## src/rtl/fp32_pkg.sv

```systemverilog
// Shared FP32 field constants, canonical encodings and the operand class struct.
package fp32_pkg;

    localparam int EXP_W = 8;
    localparam int MAN_W = 23;

    localparam logic [EXP_W-1:0] EXP_MAX = 8'hFF;

    localparam logic [31:0] QNAN     = 32'h7FC0_0000;
    localparam logic [31:0] POS_ZERO = 32'h0000_0000;
    localparam logic [31:0] NEG_ZERO = 32'h8000_0000;
    localparam logic [31:0] POS_INF  = 32'h7F80_0000;
    localparam logic [31:0] NEG_INF  = 32'hFF80_0000;

    typedef struct packed {
        logic is_zero;
        logic is_inf;
        logic is_nan;
        logic is_sub;
    } fp32_class_t;

    // Subnormals and normals both count as nonzero finite.
    function automatic logic is_nonzero_finite(input fp32_class_t c);
        return c.is_sub | ~(c.is_zero | c.is_inf | c.is_nan);
    endfunction

    // Force the quiet bit while keeping sign and the low payload bits.
    function automatic logic [31:0] quiet_nan(input logic [31:0] x);
        return {x[31], EXP_MAX, 1'b1, x[MAN_W-2:0]};
    endfunction

endpackage

```

## src/rtl/fp32_classify.sv

```systemverilog
// Combinational FP32 operand classifier: zero, infinity, NaN, subnormal.
module fp32_classify
    import fp32_pkg::*;
(
    input  logic [31:0]  x_i,
    output fp32_class_t  cls_o
);

    logic exp_zero;
    logic exp_max;
    logic man_zero;

    assign exp_zero = (x_i[30:23] == '0);
    assign exp_max  = (x_i[30:23] == EXP_MAX);
    assign man_zero = (x_i[22:0] == '0);

    assign cls_o.is_zero = exp_zero & man_zero;
    assign cls_o.is_inf  = exp_max & man_zero;
    assign cls_o.is_nan  = exp_max & ~man_zero;
    assign cls_o.is_sub  = exp_zero & ~man_zero;

endmodule

```

## src/rtl/special_add.sv

```systemverilog
// FP32 add/sub special-case resolver with a single output register stage.
// Optional build macro: SPECIAL_ADD_NAN_PAYLOAD_EN (propagate quieted NaN payloads).
module special_add
    import fp32_pkg::*;
(
    input  logic        clk,
    input  logic        rst,
    input  logic [31:0] a,
    input  logic [31:0] b,
    input  logic        symbol,
    output logic [31:0] out,
    output logic        check_special
);

    fp32_class_t a_cls;
    fp32_class_t b_cls;

    fp32_classify u_cls_a (.x_i(a), .cls_o(a_cls));
    fp32_classify u_cls_b (.x_i(b), .cls_o(b_cls));

    logic        sb;
    logic [31:0] nan_res;
    logic [31:0] out_d, out_q;
    logic        special_d, special_q;

    assign sb = b[31] ^ symbol;

`ifdef SPECIAL_ADD_NAN_PAYLOAD_EN
    // B's payload keeps B's own sign bit, not the effective sign.
    assign nan_res = a_cls.is_nan ? quiet_nan(a) : quiet_nan(b);
`else
    assign nan_res = QNAN;
`endif

    always_comb begin
        out_d     = POS_ZERO;
        special_d = 1'b1;
        if (a_cls.is_nan | b_cls.is_nan) begin
            out_d = nan_res;
        end else if (a_cls.is_inf & b_cls.is_inf) begin
            out_d = (a[31] == sb) ? a : QNAN;
        end else if (a_cls.is_inf) begin
            out_d = a;
        end else if (b_cls.is_inf) begin
            out_d = {sb, b[30:0]};
        end else if (a_cls.is_zero & b_cls.is_zero) begin
            out_d = (a[31] & sb) ? NEG_ZERO : POS_ZERO;
        end else if (a_cls.is_zero) begin
            out_d = {sb, b[30:0]};
        end else if (b_cls.is_zero) begin
            out_d = a;
        end else if ((a[30:0] == b[30:0]) && is_nonzero_finite(a_cls) &&
                     is_nonzero_finite(b_cls) && (a[31] != sb)) begin
            out_d = POS_ZERO;
        end else begin
            special_d = 1'b0;
        end
    end

    always_ff @(posedge clk) begin
        if (rst) begin
            out_q     <= POS_ZERO;
            special_q <= 1'b0;
        end else begin
            out_q     <= out_d;
            special_q <= special_d;
        end
    end

    assign out           = out_q;
    assign check_special = special_q;

endmodule

```

## config.mk

```make
export PLATFORM = ihp-sg13g2
export DESIGN_NAME = special_add
export DESIGN_NICKNAME = d
export VERILOG_FILES = /design/src/rtl/fp32_pkg.sv /design/src/rtl/fp32_classify.sv /design/src/rtl/special_add.sv
export SDC_FILE = /design/constraint.sdc
export NUM_CORES = 1
export LEC_CHECK = 0
export ABC_AREA = 1
export BUFFER_PORTS_ARGS = -buffer_cell sg13g2_buf_4
export CAP_MARGIN = 15
export CORE_MARGIN = 35
export CORE_UTILIZATION = 30
export DETAILED_ROUTE_END_ITERATION = 12
export GPL_ROUTABILITY_DRIVEN = 0
export PLACE_DENSITY = 0.63
export SYNTH_ARGS = -nofsm -noshare
export SYNTH_HDL_FRONTEND = slang
export SYNTH_SLANG_ARGS = --single-unit
```

## constraint.sdc

```tcl
create_clock -name clk -period 1.5 [get_ports clk]
set_input_delay 0.075 -clock clk [delete_from_list [all_inputs] [get_ports clk]]
set_output_delay 0.075 -clock clk [all_outputs]
set_load 0.05 [all_outputs]
```

[After elaboration in Yosys (flattened, before gate mapping)]
Index checks and enable logic that the tools add are counted.
Word-level totals
  input bits: 67
  register bits: 33
  output and inout port bits: 33
  word-level logic and storage cells: 56
Cells by class
  reduce and logical (&&, ||, !) cells: 8
  bitwise operators: 23
  multiplexer cells: 17
  eq/ne operators: 5
Operators with widths (count)
  32-bit two-way mux: 8
  23-bit zero test: 2
  31-bit equality test: 1
  31-bit two-way mux: 1
  8-bit equality test (second input constant): 2
  8-bit zero test: 2
  1-bit bitwise AND: 11
  1-bit two-way mux: 8
  1-bit bitwise OR: 7
  1-bit inverter: 4
  1-bit logical AND: 3
  2-bit OR reduction: 1
  1-bit equality test: 1
  1-bit != test: 1
  1-bit bitwise XOR: 1

[Logic depth before layout (Yosys ltp)]
Gate-level depths: netlist of the first run.
  depth after elaboration: 17
  mapped depth: 11
  mapped depth without buffers: 11

[By module]
Synthesis of the first run repeated with hierarchy kept, for this count alone.
Second synthesis, totals
  cells, all modules: 339
  area total of the unflattened synthesis: 4546.1 µm²
By module, submodules not included
  special_add: cells each 247, times used 1, area each 3671.5 µm², seq. area each 1616.6 µm²
  fp32_classify: cells each 46, times used 2, area each 437.3 µm², seq. area each 0.0 µm²

[Worst setup path after synthesis of the first run]
Ideal clock, no wire load.
  path type: input port to flip-flop
  start point: input b[9]
  end point: register out_q[31], in the netlist out[31]
  arrival: 0.805 ns
  path buffers: 0
  stages: 9
  setup slack: 0.573 ns
  library setup time: 0.122 ns
  cell sequence: nor2_2 > nand2_2 > nor2_2 > nand2_2 > nor3_2 > nand3_1 > nand3_1 > nand2_2 > a21oi_2
On the way
  longest elaborated chain between the ends: 8
  elaborated cells on any way between the ends: 15
  classes of those cells: mux (6); bitwise (7); reduce/logical (2)
Ends and longest elaborated chain
  start, declared: RTL line special_add.sv:9  | input logic [31:0] b,
  23-bit zero test (*): RTL line fp32_classify.sv:15  | assign man_zero = (x_i[22:0] == '0);
  1-bit bitwise AND: RTL line fp32_classify.sv:17  | assign cls_o.is_zero = exp_zero & man_zero;
  32-bit two-way mux: RTL line special_add.sv:50  | end else if (b_cls.is_zero) begin
  32-bit two-way mux: RTL line special_add.sv:48  | end else if (a_cls.is_zero) begin
  32-bit two-way mux: RTL line special_add.sv:46  | end else if (a_cls.is_zero & b_cls.is_zero) begin
  32-bit two-way mux: RTL line special_add.sv:44  | end else if (b_cls.is_inf) begin
  32-bit two-way mux: RTL line special_add.sv:42  | end else if (a_cls.is_inf) begin
  32-bit two-way mux: RTL line special_add.sv:40  | end else if (a_cls.is_inf & b_cls.is_inf) begin
  end signal, assigned: RTL line special_add.sv:65  | out_q <= out_d;
  end, declared: RTL line special_add.sv:23  | logic [31:0] out_d, out_q;
Mark *: on every way between the ends. The rest lies on a longest branch, timed or not.
A chain may end at the register's enable or synchronous reset.

[Worst setup path after layout of the first run]
  start point: input a[17]
  end point: register out_q[12], in the netlist out[12]
On the way
  longest elaborated chain between the ends: 7
  elaborated cells on any way between the ends: 14
  classes of those cells: mux (5); bitwise (7); reduce/logical (2)
Ends and longest elaborated chain
  start, declared: RTL line special_add.sv:8  | input logic [31:0] a,
  23-bit zero test (*): RTL line fp32_classify.sv:15
  1-bit bitwise AND: RTL line fp32_classify.sv:17
  32-bit two-way mux / 1-bit bitwise AND (equally long branches): RTL line special_add.sv:48, special_add.sv:46
  32-bit two-way mux: RTL line special_add.sv:46
  32-bit two-way mux: RTL line special_add.sv:44
  32-bit two-way mux: RTL line special_add.sv:42
  32-bit two-way mux: RTL line special_add.sv:40
Marked as above.

==> metrics.md, run 1 <==
| Metric | Value |
|---|---|
| Core ar. | `0.0125 sq mm` |
| Max VDD drop | `5680 uV` |
| Post-CTS sizing | `0` |
| Yosys reg bits | `33` |
| CTS H-tree lvls | `3` |
| IO buf count | `99` |
| Data required time at the worst endpoint | `1600 ps` |
| Netlist cell types | `31` |
| Worst-path clk slew | `40 ps` |
| Worst Setup Path Type | `input port to register` |
| RSZ-0062 raised after global routing | `no` |
| Footprint of the multi-input gates | `0.00206 sq mm` |
| Share of cells above drive strength 1 | `33.4%` |
| Die width | `185 um` |
| Post-route total power | `1.90 mW` |
| Number of global-route vias before repair | `2,379` |
| Vias/cell | `5.26` |
| GRT Overall Usage | `4.83%` |
| DRT antenna net count | `0` |
| Finish-stage setup viols | `0` |
| Mapped Area | `0.00395 sq mm` |
| Root buffer cell | `buf_4` |
| DR WL/cell | `29.8 um` |
| Worst hold slack | `44.1 ps` |
| Pins over their fanout limit | `0` |
| Final hold vios | `0` |
| Top cell type's share of synthesized area | `40.9%` |
| CTS tree | `built` |
| CTS buffer count | `9` |
| Synth Flop Type | `dfrbpq_1` |
| Synth top area cells | `dfrbpq_1 41%, nor2_1 10%, xor2_1 7.0%, a22oi_1 6.0%, buf_8 4.8%` |
| Largest net degree at the start of global routing | `9` |
| First-pass GRT wire length | `17.4 mm` |
| Synth Instances | `259` |
| Top cells by count, synth | `55 x nor2_1, 33 x dfrbpq_1, 23 x nand2_1` |
| Synthesis-to-layout area growth | `44.5%` |
| Leak | `461 nW` |
| Most frequent cell after synthesis | `nor2_1` |
| Fmax | `988 MHz` |
| # DRC | `0` |
| DIE HEIGHT | `185 um` |
| Final period utilization | `67.5%` |
| Critical Path Start Type | `input port` |
| Crit-path max FO | `8` |
| Post-DP HPWL | `10.8 mm` |
| Seq/Total Area, Yosys | `40.9%` |
| Hold Path Class | `input port to register` |
| Synth area leader | `dfrbpq_1` |
| Num ports | `100` |
| Slew margin rel. | `89.8%` |
| Power per cell area | `333 mW/mm^2` |
| Minimum clock period | `1010 ps` |
| Final design utilization | `45.6%` |
| Initial core utilization | `31.5%` |
| Warnings, synthesis | `1` |
| Worst-Margin Slew | `256 ps` |
| Number of iterations in the first detailed-routing pass | `4` |
| Antenna violations before repair | `0` |
| Post-Route WL | `12.2 mm` |
| Syn Area/Cell | `15.3 sq um` |
| Critical Path AT | `1110 ps` |
| GRT overflow | `0` |
| CTS Buffer Depth | `2` |
| Critical Path Sink Type | `register` |
| Post-CTS Setup Inserts | `0` |
| Final net count | `472` |
| Total number of vias | `2,155` |
| Post-route cell area | `0.00571 sq mm` |
| Area after DPL | `0.00552 sq mm` |
| # diodes | `0` |
| Tapcells | `0` |
| Std-Cell Rows | `29` |
| Status | `finished, final reports clean` |
| Register area | `0.00162 sq mm` |
| Initial DRC count | `94` |
| Number of fillers in the final layout | `771` |
| Setup TNS | `0 ps` |
| Max-slew violation count | `0` |
| Die Area | `0.0341 sq mm` |
| Max-Cap Viols | `0` |
| Clock sinks | `33` |
[cell families (layout without fill, tap and decap cells)]
family	count (synthesis)	count (layout)	share of synthesized area [%]
AO/OA/AOI/OAI	38	38	11.0
XOR/XNOR	30	30	11.0
buffers and inverters	18	137	6.71
flip-flops	33	33	40.9
other	1	33	0.184
AND/OR/NAND/NOR	139	139	30.2
[final timing paths]
| path | depth (start not counted) | slack (ps) | startpoint | end |
|---|---|---|---|---|
| hold / removal | 3 | 40 | a[31] | out[31]$_SDFF_PP0_ |
| setup / recovery | 10 | 490 | a[17] | out[12]$_SDFF_PP0_ |
[cells in the final DEF, fill, tap and decap left out, types with 7 or more instances in the layout]
master	n
a221oi_1	8
a22oi_1	22
buf_1	11
buf_4	108
dfrbpq_1	33
inv_1	11
nand2_1	23
nand2b_1	9
nand3_1	9
nor2_1	55
nor2_2	13
nor4_1	7
tiehi	33
xnor2_1	11
xor2_1	19
[flip-flops by register name (all words and copies together), names as in the netlist]
name,cells
check_special,1
out,32
[worst max-delay path: stages]
cell      delay [ps]
buf_4             60
nor2_1            80
nand2_1           60
nor2_1            80
nor2b_2          150
nand2b_1         120
inv_2            100
buf_1            180
a22oi_1          110
nor2_1            90
[metrics by stage]
| stage | setup WS (ps) | cells |
|---|---|---|
| 5_1_grt | 383 | 410 |
| 6_report | 488 | 410 |
| 4_1_cts | 512 | 410 |
| 3_3_place_gp | 251 | 393 |
| 2_1_floorplan | 573 | 291 |
| 3_5_place_dp | 267 | 393 |
[routing by layer]
| layer | share of wire (%) | up-vias | track usage, % | wire, um |
|---|---|---|---|---|
| Metal1 | - | 1170 | - | - |
| Metal2 | 52 | 958 | 11.4 | 6350 |
| Metal3 | 47 | 27 | 8.23 | 5720 |
| Metal4 | 1.1 | 0 | 0 | 139 |
| Metal5 | 0 | - | 0 | 0 |
[area by class of cell]
type                            instances  area share, %
Clock buffer                            9           2.29
Clock inverter                          7          0.668
Inverter                                8          0.954
Multi-Input combinational cell        207           36.1
Sequential cell                        33           28.3
Tie cell                               33           4.20
Timing Repair Buffer                  113           27.4
[what timing repair did]
action,CTS,global route
endpoints found under the hold margin,2,0
endpoints found under the setup margin,0,0
hold buffers,1,0
[power breakdown]
group	switching [mW]	internal [mW]	total, mW
combinational	0.118	0.131	0.249
sequential	0.000171	1.19	1.19
clock	0.231	0.233	0.465
Note: power is estimated with default switching activity, not from simulation.
==> run 2: changes to the inputs <==
Clock period 1.5 ns to 0.95 ns, I/O delays scaled along.
==> run 2 against run 1 <==
  * Critical path depth unchanged
  * Combinational power up 89%
  * Final area up 13%
  * Wire length up 8.8%
  * Power up 63%
  * Non-clock buffer count up 81
  * First-iteration DRC count down 32%
  * Sequential share of layout area down 3.2 points
  * Global-route usage up 0.42 points
  * Worst hold slack worse by 22 ps
  * Highest routed layer unchanged
==> metrics.md, run 2 (synthesis gave the netlist of run 1 again) <==
| Metric | Value |
|---|---|
| Leak | `419 nW (was 461 nW)` |
| # DRC | `0 (unchanged)` |
| DIE HEIGHT | `185 um (unchanged)` |
| CTS H-tree lvls | `3 (unchanged)` |
| Worst Setup Path Type | `input port to register (unchanged)` |
| Die Area | `0.0341 sq mm (unchanged)` |
| Commonest cells after routing, fill and taps aside | `110 x buf_4, 79 x buf_1, 55 x nor2_1, 33 x dfrbpq_1, 33 x tiehi (was 108 x buf_4, 55 x nor2_1, 33 x dfrbpq_1, 33 x tiehi, 23 x nand2_1)` |
| # diodes | `0 (unchanged)` |
| Hold Path Class | `input port to register (unchanged)` |
| Share of cells above drive strength 1 | `30.3% (was 33.4%)` |
| Max-Cap Viols | `0 (unchanged)` |
| Largest net degree at the start of global routing | `9 (unchanged)` |
| Critical Path Sink Type | `register (unchanged)` |
| Fmax | `1120 MHz` |
| Max reg flops | `32 (unchanged)` |
| Power per cell area | `483 mW/mm^2 (was 333 mW/mm^2)` |
| Std-Cell Rows | `29 (unchanged)` |
| CTS tree | `built (unchanged)` |
| Die width | `185 um (unchanged)` |
| Final hold vios | `0 (unchanged)` |
| Post-Route WL | `13.3 mm (was 12.2 mm)` |
| DRT antenna net count | `0 (unchanged)` |
| Final period utilization | `94.4%` |
| Critical Path AT | `1000 ps (was 1110 ps)` |
| Status | `finished, final reports clean (unchanged)` |
| Finish-stage setup viols | `0 (unchanged)` |
| Number of iterations in the first detailed-routing pass | `4 (unchanged)` |
| Max VDD drop | `7420 uV (was 5680 uV)` |
| Metal4 wire length | `210 um (was 139 um)` |
| WL Metal3 | `5.96 mm (was 5.72 mm)` |
| Data required time at the worst endpoint | `1050 ps (was 1600 ps)` |
| Vias/cell | `5.05 (was 5.26)` |
| Slew margin rel. | `92.2% (was 89.8%)` |
| Final design utilization | `51.4% (was 45.6%)` |
| Crit-path max FO | `8 (unchanged)` |
| Number of fillers in the final layout | `764 (was 771)` |
| Area after DPL | `0.00623 sq mm (was 0.00552 sq mm)` |
| Root buffer cell | `buf_4 (unchanged)` |
| Antenna violations before repair | `0 (unchanged)` |
| Post-route total power | `3.11 mW (was 1.90 mW)` |
| DR WL/cell | `27.1 um (was 29.8 um)` |
| Pins over their fanout limit | `0 (unchanged)` |
| RSZ-0062 raised after global routing | `no (unchanged)` |
| Num ports | `100 (unchanged)` |
| Worst-Margin Slew | `196 ps (was 256 ps)` |
| Minimum clock period | `896 ps` |
| CTS Buffer Depth | `2 (unchanged)` |
| IO buf count | `99 (unchanged)` |
| Tapcells | `0 (unchanged)` |
| Final net count | `553 (was 472)` |
| Total number of vias | `2,481 (was 2,155)` |
| Worst-path clk slew | `40 ps (about the same)` |
| Initial DRC count | `64 (was 94)` |
| GRT Overall Usage | `5.25% (was 4.83%)` |
| First-pass GRT wire length | `19.0 mm (was 17.4 mm)` |
| Initial core utilization | `31.5% (unchanged)` |
| Number of global-route vias before repair | `2,605 (was 2,379)` |
| Clock sinks | `33 (unchanged)` |
| Critical Path Start Type | `input port (unchanged)` |
| Core ar. | `0.0125 sq mm (unchanged)` |
| Sum of routed wire segments on Metal2 | `7.12 mm (was 6.35 mm)` |
| Post-DP HPWL | `11.6 mm (was 10.8 mm)` |
| CTS buffer count | `9 (unchanged)` |
| Setup TNS | `0 ps (unchanged)` |
| Commonest non-fill, non-tap cell in the layout | `buf_4 (unchanged)` |
| GRT overflow | `0 (unchanged)` |
| Post-route cell area | `0.00644 sq mm (was 0.00571 sq mm)` |
| Dpl cells | `472 (was 393)` |
| Synthesis-to-layout area growth | `63.1% (was 44.5%)` |
| Post-route non-filler standard cell count | `491 (was 410)` |
| Max-slew violation count | `0 (unchanged)` |
[run 2: changes by cell type in the layout (fill, tap and decap cells not counted), sizes merged]
cell	change
buf	+80
dlygate4sd3	+1
[run 2: report_power, final]
part / internal [mW] / switching [mW]
registers: 1.88 / 0.000254
logic: 0.259 / 0.211
clock network: 0.369 / 0.394
[run 2: layout make-up]
| cell class | instances | area [sq um] | area share [%] |
|---|---|---|---|
| repair buffers | 194 | 2300 | 35.7 |
| multi-input cells | 207 | 2060 | 32.0 |
| flip-flops and latches | 33 | 1620 | 25.1 |
| tie cells | 33 | 240 | 3.72 |
| clock buffers | 9 | 131 | 2.03 |
| inverters | 8 | 58.1 | 0.901 |
| clock inverters | 7 | 38.1 | 0.592 |
[run 2: through the flow]
stage	hold slack (ps)	setup WS [ps]
floorplan	170	50.4
global placement	201	-170
detailed placement	199	-196
CTS	8.99	56.0
global route	1.23	0.953
finish	21.6	53.6
[run 2: critical path, cell delays in order]
cell and delay (ps):
buf_4 60, nor2_1 70, nand2_1 70, nor2_1 100, nand2_1 80, nor2b_2 90, o21ai_1 90, or2_2 200
buf_8 110, nor2_1 80
[run 2: final timing paths]
kind,from,to,slack [ps],cells after the start
setup / recovery,a[6],out[12]$_SDFF_PP0_,50,10
hold / removal,b[11],out[11]$_SDFF_PP0_,20,3
[run 2: what timing repair did]
item / CTS / global route
hold endpoints to repair: 2 / 1
gates resized for setup: 0 / 1
endpoints found under the setup margin: 0 / 8
setup buffers: 0 / 1
hold buffers: 1 / 1
[run 2: routing by layer]
layer | up-vias | track usage, % | share of wire [%]
Metal1 | 1335 | - | -
Metal2 | 1108 | 13.1 | 54
Metal3 | 38 | 8.35 | 45
Metal4 | 0 | 0.0516 | 1.6
Metal5 | - | 0 | 0
